[src/rtl/ddr_pkg.sv]
// Shared types for the DDR arbiter slice: command opcodes, arbiter states,
// default address width and the refresh-pending saturation level.
package ddr_pkg;

  typedef enum logic [1:0] {
    CMD_READ    = 2'b00,
    CMD_WRITE   = 2'b01,
    CMD_REFRESH = 2'b10
  } cmd_op_e;

  typedef enum logic [1:0] {
    WAIT_INIT = 2'd0,
    IDLE      = 2'd1,
    ISSUE     = 2'd2,
    BUSY      = 2'd3
  } arb_state_e;

  localparam int DDR_ADDR_W   = 24;
  localparam int REF_PEND_MAX = 8;
  localparam int REF_PEND_W   = $clog2(REF_PEND_MAX + 1);

endpackage

[src/rtl/ddr_refresh_timer.sv]
// Auto-refresh interval counter with a saturating count of owed refreshes
// and a sticky flag for ticks lost because the count was already full.
module ddr_refresh_timer
  import ddr_pkg::*;
#(
  parameter int INTERVAL = 1000
) (
  input  logic clk133_p,
  input  logic rst,
  input  logic run_i,
  input  logic acc_i,
  output logic pending_nz_o,
  output logic overflow_o
);

  localparam int TW = (INTERVAL > 1) ? $clog2(INTERVAL) : 1;

  logic [TW-1:0]         tmr_q, tmr_d;
  logic [REF_PEND_W-1:0] pend_q, pend_d;
  logic                  ovf_q, ovf_d;
  logic                  wrap;

  assign wrap = run_i && (tmr_q == TW'(INTERVAL - 1));

  always_comb begin
    tmr_d  = '0;
    pend_d = pend_q;
    ovf_d  = ovf_q;
    if (run_i && !wrap) tmr_d = tmr_q + 1'b1;
    // a tick and an accepted refresh in the same cycle cancel out
    if (wrap && !acc_i) begin
      if (pend_q == REF_PEND_W'(REF_PEND_MAX)) ovf_d = 1'b1;
      else                                    pend_d = pend_q + 1'b1;
    end else if (acc_i && !wrap && pend_q != '0) begin
      pend_d = pend_q - 1'b1;
    end
  end

  always_ff @(posedge clk133_p or posedge rst) begin
    if (rst) begin
      tmr_q  <= '0;
      pend_q <= '0;
      ovf_q  <= 1'b0;
    end else begin
      tmr_q  <= tmr_d;
      pend_q <= pend_d;
      ovf_q  <= ovf_d;
    end
  end

  assign pending_nz_o = (pend_q != '0);
  assign overflow_o   = ovf_q;

endmodule

[src/rtl/ddr_arbiter.sv]
// Single-command DDR arbiter: refresh > video read > draw write.
// Define DDR_ARB_STARVE_GUARD_EN to let draw win once after STARVE_LIMIT video grants.
module ddr_arbiter
  import ddr_pkg::*;
#(
  parameter int REFRESH_INTERVAL = 1000,
  parameter int STARVE_LIMIT     = 8,
  parameter int ADDR_W           = DDR_ADDR_W
) (
  input  logic              clk133_p,
  input  logic              rst,
  input  logic              init_done,
  input  logic              vid_req,
  input  logic [ADDR_W-1:0] vid_addr,
  output logic              vid_ack,
  output logic [31:0]       vid_data,
  output logic              vid_valid,
  input  logic              drw_req,
  input  logic [ADDR_W-1:0] drw_addr,
  input  logic [31:0]       drw_data,
  output logic              drw_ack,
  output logic              cmd_valid,
  output logic [1:0]        cmd_op,
  output logic [ADDR_W-1:0] cmd_addr,
  output logic [31:0]       cmd_wdata,
  input  logic              cmd_ready,
  input  logic              cmd_done,
  input  logic              rd_valid,
  input  logic [31:0]       rd_data,
  output logic              refresh_overflow
);

  arb_state_e        state_q, state_d;
  cmd_op_e           op_q, op_d;
  logic [ADDR_W-1:0] addr_q, addr_d;
  logic [31:0]       wdata_q, wdata_d, vdata_q;
  logic              vack_q, vack_d, dack_q, dack_d;
  logic              rd_out_q, rd_out_d, vvld_q;
  logic              ref_pend, ref_acc, vid_gnt, drw_gnt, starve_hit;

  ddr_refresh_timer #(.INTERVAL(REFRESH_INTERVAL)) u_refresh (
    .clk133_p     (clk133_p),
    .rst          (rst),
    .run_i        (state_q != WAIT_INIT),
    .acc_i        (ref_acc),
    .pending_nz_o (ref_pend),
    .overflow_o   (refresh_overflow)
  );

`ifdef DDR_ARB_STARVE_GUARD_EN
  localparam int SW = $clog2(STARVE_LIMIT + 1);
  logic [SW-1:0] starve_q, starve_d;

  assign starve_hit = drw_req && (starve_q == SW'(STARVE_LIMIT));

  always_comb begin
    starve_d = starve_q;
    if (vid_gnt && drw_req && starve_q != SW'(STARVE_LIMIT)) starve_d = starve_q + 1'b1;
    if (drw_gnt || !drw_req) starve_d = '0;
  end

  always_ff @(posedge clk133_p or posedge rst) begin
    if (rst) starve_q <= '0;
    else     starve_q <= starve_d;
  end
`else
  // strict priority: draw is never promoted over video
  assign starve_hit = (STARVE_LIMIT < 0);
`endif

  assign vid_gnt = (state_q == IDLE) && !ref_pend && vid_req && !starve_hit;
  assign drw_gnt = (state_q == IDLE) && !ref_pend && drw_req && !vid_gnt;

  always_comb begin
    state_d  = state_q;
    op_d     = op_q;
    addr_d   = addr_q;
    wdata_d  = wdata_q;
    vack_d   = 1'b0;
    dack_d   = 1'b0;
    ref_acc  = 1'b0;
    rd_out_d = rd_out_q;
    case (state_q)
      WAIT_INIT: if (init_done) state_d = IDLE;
      IDLE: begin
        if (ref_pend) begin
          op_d = CMD_REFRESH; addr_d = '0; wdata_d = '0; state_d = ISSUE;
        end else if (vid_gnt) begin
          op_d = CMD_READ; addr_d = vid_addr; wdata_d = '0; state_d = ISSUE;
        end else if (drw_gnt) begin
          op_d = CMD_WRITE; addr_d = drw_addr; wdata_d = drw_data; state_d = ISSUE;
        end
      end
      ISSUE: if (cmd_ready) begin
        // acks come from the latched op, even if the requester already let go
        state_d  = BUSY;
        vack_d   = (op_q == CMD_READ);
        dack_d   = (op_q == CMD_WRITE);
        ref_acc  = (op_q == CMD_REFRESH);
        rd_out_d = (op_q == CMD_READ);
      end
      BUSY: if (cmd_done) begin
        state_d  = IDLE;
        rd_out_d = 1'b0;
      end
      default: state_d = WAIT_INIT;
    endcase
  end

  always_ff @(posedge clk133_p or posedge rst) begin
    if (rst) begin
      state_q  <= WAIT_INIT;
      op_q     <= CMD_READ;
      addr_q   <= '0;
      wdata_q  <= '0;
      vack_q   <= 1'b0;
      dack_q   <= 1'b0;
      rd_out_q <= 1'b0;
      vvld_q   <= 1'b0;
      vdata_q  <= '0;
    end else begin
      state_q  <= state_d;
      op_q     <= op_d;
      addr_q   <= addr_d;
      wdata_q  <= wdata_d;
      vack_q   <= vack_d;
      dack_q   <= dack_d;
      rd_out_q <= rd_out_d;
      vvld_q   <= rd_valid && rd_out_q;
      if (rd_valid && rd_out_q) vdata_q <= rd_data;
    end
  end

  assign cmd_valid = (state_q == ISSUE);
  assign cmd_op    = op_q;
  assign cmd_addr  = addr_q;
  assign cmd_wdata = wdata_q;
  assign vid_ack   = vack_q;
  assign drw_ack   = dack_q;
  assign vid_valid = vvld_q;
  assign vid_data  = vdata_q;

endmodule

[config.mk]
export PLATFORM = asap7
export DESIGN_NAME = ddr_arbiter
export DESIGN_NICKNAME = d
export VERILOG_FILES = /design/src/rtl/ddr_pkg.sv /design/src/rtl/ddr_refresh_timer.sv /design/src/rtl/ddr_arbiter.sv
export SDC_FILE = /design/constraint.sdc
export NUM_CORES = 1
export LEC_CHECK = 0
export ABC_AREA = 0
export ABC_CLOCK_PERIOD_IN_PS = 710
export BUFFER_PORTS_ARGS = -buffer_cell BUFx2_ASAP7_75t_R
export CAP_MARGIN = 25
export CORE_AREA = 1 1 15.8 16
export CORNER = BC
export DETAILED_ROUTE_END_ITERATION = 16
export DIE_AREA = 0 0 16.8 17
export PLACE_DENSITY = 0.67
export SYNTH_ARGS = -nofsm -noshare
export SYNTH_HDL_FRONTEND = slang
export SYNTH_SLANG_ARGS = --single-unit
[constraint.sdc]
# times in ps, capacitances in fF
create_clock -name clk133_p -period 710 [get_ports clk133_p]
set_clock_uncertainty 5 [all_clocks]
set_input_delay 71 -clock clk133_p [delete_from_list [all_inputs] [get_ports clk133_p]]
set_output_delay 71 -clock clk133_p [all_outputs]
set_load 10 [all_outputs]
==> results of run 1 <==
==> cell usage after synthesis, types with 2 or more instances <==
cell type | number | area share
NOR2x1 | 5 | 0.0058
AO21x1 | 84 | 0.097
XOR2x2 | 3 | 0.0064
OA21x2 | 34 | 0.046
XNOR2x2 | 2 | 0.0042
AND5x1 | 2 | 0.0031
DFFASRHQNx1 | 111 | 0.56
OR5x1 | 2 | 0.0031
AO22x1 | 32 | 0.056
INVx1 | 107 | 0.062
NAND2x1 | 11 | 0.013
OR2x2 | 2 | 0.0023
AND3x1 | 42 | 0.049
AND2x2 | 26 | 0.030
AND2x4 | 2 | 0.0039
AOI21x1 | 2 | 0.0031
OR4x1 | 4 | 0.0054
OAI21x1 | 4 | 0.0062
BUFx2 | 27 | 0.026
OR3x1 | 8 | 0.0093
==> metrics by stage <==
step,hold WS [ps],std cells
2_1_floorplan,30.9,627
3_3_place_gp,33.8,925
3_5_place_dp,33.9,925
4_1_cts,22.7,941
5_1_grt,20.3,941
6_report,24.3,941
==> placed cells by master, fill, tap and decap left out, types with 5 or more instances in the layout <==
cell type and n:
BUFx2 215, DFFASRHQNx1 111, TIEHIx1 111, INVx1 106
AO21x1 84, AND3x1 42, OA21x2 34, AO22x1 32
AND2x2 26, NAND2x1 11, BUFx4 9, OR3x1 8
NOR2x1 5
==> path summary, 6_finish.rpt <==
path | end | cells past startpoint | slack (ps) | startpoint
min reg2reg | u_refresh.overflow_o | 1 | 34 | u_refresh.overflow_o
max in group asynchronous | u_refresh.tmr_q[7] | 3 | 606 | rst
min in group asynchronous | cmd_wdata[10] | 3 | 39 | rst
max | cmd_wdata[17] | 6 | 397 | u_refresh.pend_q[0]
min | cmd_wdata[5] | 2 | 24 | drw_data[5]
max reg2reg | cmd_wdata[17] | 6 | 397 | u_refresh.pend_q[0]
==> registers in the layout, summed over array words and instances (netlist names) <==
signal                cells
cmd_wdata                32
vid_data                 32
cmd_addr                 24
u_refresh.tmr_q          10
u_refresh.pend_q          4
cmd_op                    2
state_q                   2
drw_ack                   1
rd_out_q                  1
u_refresh.overflow_o      1
vid_ack                   1
vid_valid                 1
==> worst register-to-register path, delay by kind of cell, from the launching register on <==
family / cells / stage delay (ps)
buf+inv: 1 / 47
simple gates: 4 / 149
flops: 1 / 52
compound gates: 1 / 46
==> logic make-up after synthesis <==
kind of cell             after synthesis  synth area share
AO/OA/AOI/OAI                        157             0.210
buffers and inverters                135            0.0899
flip-flops                           111             0.557
AND/OR/NAND/NOR                      107             0.130
XOR/XNOR                               5            0.0106
adder cells (fa/ha/maj)                1           0.00270
other                                  1          0.000579
==> power breakdown <==
group          internal [W]  switching, W  total, W
Sequential         0.000272     0.0000329  0.000305
Clock             0.0000547     0.0000786  0.000133
Combinational      0.000187      0.000341  0.000528
==> metal layers <==
layer / vias to the layer above / track usage
M4: 135 / 0.0245
M6: 0 / 0
M7: - / 0
M2: 3071 / 0.182
M5: 0 / 0.0332
M1: 2189 / -
M3: 402 / 0.138
==> layout make-up <==
class / count / area [sq um] / share of cell area
Clock buffer: 12 / 1.46 / 0.0147
Clock inverter: 4 / 0.321 / 0.00324
Inverter: 107 / 4.69 / 0.0474
Multi-Input combinational cell: 270 / 26.6 / 0.269
Sequential cell: 111 / 42.1 / 0.425
Tap cell: 110 / 3.21 / 0.0324
Tie cell: 111 / 4.86 / 0.0490
Timing Repair Buffer: 216 / 15.8 / 0.160
==> results.cfg, run 1 <==
[routing]
wl_mm = 1.81
drt-initial-drc-count = 125
m2Wirelength_um = 696
dr.pass1.iters = 3
routed-via-count = 5797
routed.top_layer = M5
vias_per_cell = 6.16
dr_wl_m3_um = 797
drc = 0
postRouteAntennaNets = 0
wl_per_cell_um = 1.92
wl_m4_um = 189

[cells_and_area]
fin_area_sq_um = 99.1
final_core_util = 0.453
fin_nets = 947
nFillCells = 1177
syn2layout_area_growth_pct = 31.2
drive_gt1_frac = 0.366
antenna_cells = 0

[yosys]
synth.avg_cell_area_sq_um = 0.146
async_flop_share = 1.00
synth_cell_types = 27
syn_area_sq_um = 75.5
synth-seq-cells = 111
yosysWarnings = 1
synth_seq_area_share = 0.557
ys.flop_type = DFFASRHQNx1
netlist_instances = 517

[clock_tree]
clk_pin_slew_worst_paths_ps = 23
cts_tree = built
cts_resized = 0
clkSinkCount = 111
clock_latency_ps = 51
htree_num_levels = 3
cts_setup_buffers = 0
cts_buffer_depth = 2
cts_buffers = 9
root_buffer = BUFx4
hold_buffers = 0

[power_and_ir_drop]
finalPower_w = 0.000966
power_leakage_nw = 45.6
vdd_ir_drop_max_mv = 3.31
cellPowerDensity_nw_per_um2 = 9750

[timing]
layout_min_cycle_time_ps = 313
rsz0062_at_grt = no
slew_headroom = 0.419
hold_viol_final = 0
worst_slew_pin_slew_ps = 186
drv_slew = 0
finalCritPeriodShare = 0.440
setup_viol = 0
tns_ps = 0
finalWorstSetupSlack_ps = 397
fmax_ghz = 3.20

[floorplan]
dieArea_sq_um = 286
die_w_um = 16.8
pin_count = 215
fp-row-count = 55
die_y_um = 17
initial_utilization = 0.345
core_area_sq_um = 219

[status]
status = completed

[place]
gp_congestion = 0.542
dp_slack_ps = 407
place_hpwl_mm = 1.34
place_area_sq_um = 97.3
port_buffers = 214

[global_routing]
grt_pass1_wl_mm = 2.78
grt_max_degree = 112
grt_overflow = 0
groute.usage.overall = 0.0760
grt_pass1_vias = 5431

[worst_setup_path]
cp_data_required_time_ps = 742
worstPathMaxFanout = 43
critical_path_class = reg -> reg
path_cells = AND3x1 > AND2x4 > AND3x1 > OR3x1 > BUFx3 > AO22x1
endpoint_kind = flip-flop
crit_buf_inv = 1
crit_family = simple AND/OR/NAND/NOR gates
start_kind = flip-flop
worstPathArrival_ps = 344
max_stage_delay_ps = 52
cp_slowest_cell = DFFASRHQNx1
crit_top_cell = AND3x1

[run]
maxCapViolations = 0

[worst_hold_path]
holdCritPathClass = in -> reg
No activity file was read; power rests on OpenSTA's default activity.
==> run 2, diff against run 1 <==
--- a/config.mk
+++ b/config.mk
@@ -6,7 +6,7 @@
 export NUM_CORES = 1
 export LEC_CHECK = 0
 export ABC_AREA = 0
-export ABC_CLOCK_PERIOD_IN_PS = 710
+export ABC_CLOCK_PERIOD_IN_PS = 300
 export BUFFER_PORTS_ARGS = -buffer_cell BUFx2_ASAP7_75t_R
 export CAP_MARGIN = 25
 export CORE_AREA = 1 1 15.8 16
==> constraint.sdc (replaced) <==
# times in ps, capacitances in fF
create_clock -name clk133_p -period 300 [get_ports clk133_p]
set_clock_uncertainty 5 [all_clocks]
set_input_delay 30 -clock clk133_p [delete_from_list [all_inputs] [get_ports clk133_p]]
set_output_delay 30 -clock clk133_p [all_outputs]
set_load 10 [all_outputs]
==> results.cfg, run 2 (synthesis gave the netlist of run 1 again) <==
[routing]
dr.pass1.iters = 3
vias_per_cell = 6.00
wl_per_cell_um = 1.81
postRouteAntennaNets = 0
m2Wirelength_um = 684
wl_mm = 1.96
dr_wl_m3_um = 946
routed-via-count = 6507
drc = 0
drt-initial-drc-count = 170
wl_m4_um = 210

[cells_and_area]
drive_gt1_frac = 0.459
layout_commonest_cell = BUFx2
fin_area_sq_um = 110
syn2layout_area_growth_pct = 45.3
antenna_cells = 0
nFillCells = 1167
fin_nets = 1090
mostFrequentLayoutCells = BUFx2, DFFASRHQNx1, TIEHIx1, INVx1, AO21x1

[power_and_ir_drop]
sw_frac_of_total = 0.469
vdd_ir_drop_max_mv = 7.83
switching_power_w = 0.00110
clkPwrFrac = 0.132
intPower_w = 0.00125
combinationalPowerShare = 0.561
finalPower_w = 0.00235
power_leakage_nw = 52.5
cellPowerDensity_nw_per_um2 = 21400
seqPwrFrac = 0.308

[place]
place_hpwl_mm = 1.37
dp_slack_ps = 46.8
port_buffers = 214
place_area_sq_um = 98.3
gp_congestion = 0.551

[worst_setup_path]
cp_slowest_cell = DFFASRHQNx1
crit_buf_inv = 0
worstPathMaxFanout = 6
critical_path_class = reg -> reg
worstPathArrival_ps = 291
cp_data_required_time_ps = 333
max_stage_delay_ps = 60
endpoint_kind = flip-flop
path_cells = OR4x1 > OR4x2 > OR3x1 > FAx1 > AND4x2 > NOR2x1 > XOR2x2
crit_family = simple AND/OR/NAND/NOR gates
start_kind = flip-flop

[clock_tree]
cts_buffers = 9
clkSinkCount = 111
clk_pin_slew_worst_paths_ps = 24
htree_num_levels = 3
cts_buffer_depth = 2
cts_resized = 0
cts_tree = built
root_buffer = BUFx4
clock_latency_ps = 51

[timing]
hold_viol_final = 0
finalWorstSetupSlack_ps = 41.6
worst_slew_pin_slew_ps = 129
rsz0062_at_grt = no
holdWs_ps = 4.88
setup_viol = 0
fmax_ghz = 3.87
slew_headroom = 0.597
drv_slew = 0
layout_min_cycle_time_ps = 258
tns_ps = 0
finalCritPeriodShare = 0.861

[floorplan]
initial_utilization = 0.345
core_area_sq_um = 219
die_w_um = 16.8
fp-row-count = 55
pin_count = 215
die_y_um = 17
dieArea_sq_um = 286

[global_routing]
grt_pass1_wl_mm = 3.06
grt_pass1_vias = 6313
grt_overflow = 0
groute.usage.overall = 0.0834
grt_max_degree = 68

[status]
status = completed

[run]
maxCapViolations = 0

[worst_hold_path]
holdCritPathClass = in -> reg
## run 2: changes by cell type in the layout (fill, tap and decap cells not counted)
cell	delta
BUFx2	+132
BUFx6f	+3
BUFx8	+2
BUFx3	+7
INVx5	+4
BUFx12	-2
INVx3	-1
INVx4	-2
## run 2: timing repair
| item | in CTS | in global routing |
|---|---|---|
| setup buffers | 0 | 0 |
| hold buffers | 132 | 1 |
| endpoints found under the hold margin | 124 | 1 |
## run 2: per-layer routing
metal  global-route usage  vias up  share of wire
M1                      -     2475              -
M2                  0.181     3423           0.35
M3                  0.171      471           0.48
M4                 0.0267      136           0.11
M5                 0.0304        2          0.059
M6                      0        0              0
M7                      0        -              0
## run 2: area by class of cell
| type | count | area, sq um | share of cell area |
|---|---|---|---|
| clock buffers | 11 | 1.27 | 0.0116 |
| clock inverters | 5 | 0.481 | 0.00438 |
| inverters | 107 | 4.69 | 0.0428 |
| multi-input cells | 270 | 26.6 | 0.242 |
| flip-flops and latches | 111 | 42.1 | 0.383 |
| well taps | 110 | 3.21 | 0.0292 |
| tie cells | 111 | 4.86 | 0.0442 |
| repair buffers | 359 | 26.6 | 0.242 |
## run 2: worst paths after layout
check                                           from              endpoint  slack, ps  cells past startpoint
worst max register to register    u_refresh.tmr_q[0]   u_refresh.pend_q[2]         42                      7
worst max-delay path              u_refresh.tmr_q[0]   u_refresh.pend_q[2]         42                      7
worst min register to register  u_refresh.overflow_o  u_refresh.overflow_o         34                      1
min in group asynchronous                        rst         cmd_wdata[17]         13                      5
max in group asynchronous                        rst          cmd_wdata[0]        229                      5
worst min-delay path                       cmd_ready            state_q[0]          5                      3
## run 2: power groups by stage
stage	Clock [W]	Combinational [W]	Sequential, W
final	0.000310	0.00132	0.000723
after global routing	0.000329	0.00136	0.000731
after CTS	0.000319	0.00132	0.000723
after detailed placement	0	0.00128	0.000737
after global placement	0	0.00128	0.000735
after floorplan	0	0.00105	0.000726
## run 2: metrics by stage
step | utilization | std cells
detailed placement | 0.449 | 935
floorplan | - | 627
finish | 0.501 | 1084
global route | 0.501 | 1084
CTS | 0.501 | 1083
global placement | 0.449 | 935
## run 2: worst reg2reg max path: cells and delay by family (launching register included)
kind | cells | stage delay [ps]
AND/OR/NAND/NOR | 5 | 133
flip-flops | 1 | 60
XOR/XNOR | 1 | 25
adder cells (fa/ha/maj) | 1 | 23
==> run 3, diff against run 2 <==
==> constraint.sdc (replaced) <==
# times in ps, capacitances in fF
create_clock -name clk133_p -period 300 [get_ports clk133_p]
set_clock_uncertainty 5 [all_clocks]
set_input_delay 15 -clock clk133_p [delete_from_list [all_inputs] [get_ports clk133_p]]
set_output_delay 15 -clock clk133_p [all_outputs]
set_load 10 [all_outputs]
==> results.cfg, run 3 (synthesis gave the netlist of run 1 again) <==
[cells_and_area]
mostFrequentLayoutCells = BUFx2, DFFASRHQNx1, TIEHIx1, INVx1, AO21x1
antenna_cells = 0
nFillCells = 1153
drive_gt1_frac = 0.507
fin_nets = 1185
layout_commonest_cell = BUFx2
syn2layout_area_growth_pct = 55.7

[worst_setup_path]
critical_path_class = reg -> reg
worstPathArrival_ps = 294
cp_data_required_time_ps = 333
endpoint_kind = flip-flop
worstPathMaxFanout = 33
start_kind = flip-flop

[routing]
drt-initial-drc-count = 96
routed-via-count = 6911
wl_m4_um = 211
postRouteAntennaNets = 0
wl_per_cell_um = 1.74
wl_mm = 2.05
dr_wl_m3_um = 999
routed.top_layer = M5
vias_per_cell = 5.86
dr.pass1.iters = 4
m2Wirelength_um = 721
drc = 0

[place]
place_hpwl_mm = 1.37
port_buffers = 214
gp_congestion = 0.546

[floorplan]
pin_count = 215
core_area_sq_um = 219
die_w_um = 16.8
die_y_um = 17
fp-row-count = 55
initial_utilization = 0.345
dieArea_sq_um = 286

[timing]
holdWs_ps = -2.25
drv_slew = 0
worst_slew_pin_slew_ps = 116
rsz0062_at_grt = no
slew_headroom = 0.639
setup_viol = 0
finalCritPeriodShare = 0.871
hold_viol_final = 2
fmax_ghz = 3.83
layout_min_cycle_time_ps = 261
tns_ps = 0

[clock_tree]
cts_buffer_depth = 2
cts_resized = 0
root_buffer = BUFx4
clock_latency_ps = 51
cts_tree = built
htree_num_levels = 3
clk_pin_slew_worst_paths_ps = 25
cts_buffers = 9
clkSinkCount = 111

[worst_hold_path]
holdCritPathClass = in -> async

[power_and_ir_drop]
clkPwrFrac = 0.122
intPower_w = 0.00133
combinationalPowerShare = 0.586
switching_power_w = 0.00115
sw_frac_of_total = 0.463
seqPwrFrac = 0.291
finalPower_w = 0.00248
cellPowerDensity_nw_per_um2 = 21100
power_leakage_nw = 57.9
vdd_ir_drop_max_mv = 8.21

[global_routing]
grt_pass1_wl_mm = 3.19
grt_overflow = 0
grt_max_degree = 44
grt_pass1_vias = 6617
groute.usage.overall = 0.0856

[status]
violations = negative hold slack
status = finished, violations left

[run]
maxCapViolations = 0
[run 3: stage by stage]
stage                     instance area [sq um]  std cells  setup WS, ps  hold WS, ps   util
final                                       118       1179          38.7        -2.25  0.537
after global routing                        118       1179          30.8       -0.549  0.537
after CTS                                   115       1143          43.6        -28.4  0.525
after detailed placement                   98.5        935          47.2         23.7  0.450
after global placement                     98.5        935          48.6         23.5  0.450
after floorplan                            80.4        627          48.6         11.9      -
[run 3: layer usage]
layer | vias to the layer above | track usage
M3 | 461 | 0.177
M5 | 0 | 0.0298
M6 | 0 | 0
M2 | 3655 | 0.188
M7 | - | 0
M4 | 130 | 0.0238
M1 | 2665 | -
[run 3: worst max-delay path, cell delays in order (launching register included)]
cell         delay, ps
DFFASRHQNx1         54
AND3x1              37
AND2x4              21
AND3x1              22
OR3x1               35
BUFx6f              28
AO22x1              24
BUFx2               14
[run 3: final timing paths]
check	start	to	slack [ps]	depth (start not counted)
setup / recovery	u_refresh.pend_q[0]	cmd_wdata[2]	39	7
hold / removal	rst	cmd_wdata[3]	-2	4
setup reg to reg	u_refresh.pend_q[0]	cmd_wdata[2]	39	7
hold reg to reg	u_refresh.overflow_o	u_refresh.overflow_o	36	1
max in group asynchronous	rst	u_refresh.tmr_q[4]	216	5
min in group clk133_p	vid_addr[0]	cmd_addr[0]	3	5
[run 3: power by group through the flow]
stage / clock, W / combinational (W) / sequential [W]
global route: 0.000324 / 0.00151 / 0.000731
global placement: 0 / 0.00128 / 0.000735
CTS: 0.000311 / 0.00144 / 0.000722
finish: 0.000304 / 0.00146 / 0.000723
detailed placement: 0 / 0.00129 / 0.000737
floorplan: 0 / 0.00105 / 0.000726
[run 3: final cells by class]
class	count	area, sq um	area share
Tap cell	110	3.21	0.0273
Multi-Input combinational cell	270	26.6	0.226
Sequential cell	111	42.1	0.358
Tie cell	111	4.86	0.0413
Clock buffer	9	0.919	0.00781
Inverter	107	4.69	0.0399
Clock inverter	7	1.57	0.0134
Timing Repair Buffer	454	33.7	0.286
[run 3: what timing repair did]
item	CTS	global route
setup buffers	0	0
hold buffers	192	36
endpoints found under the hold margin	123	59
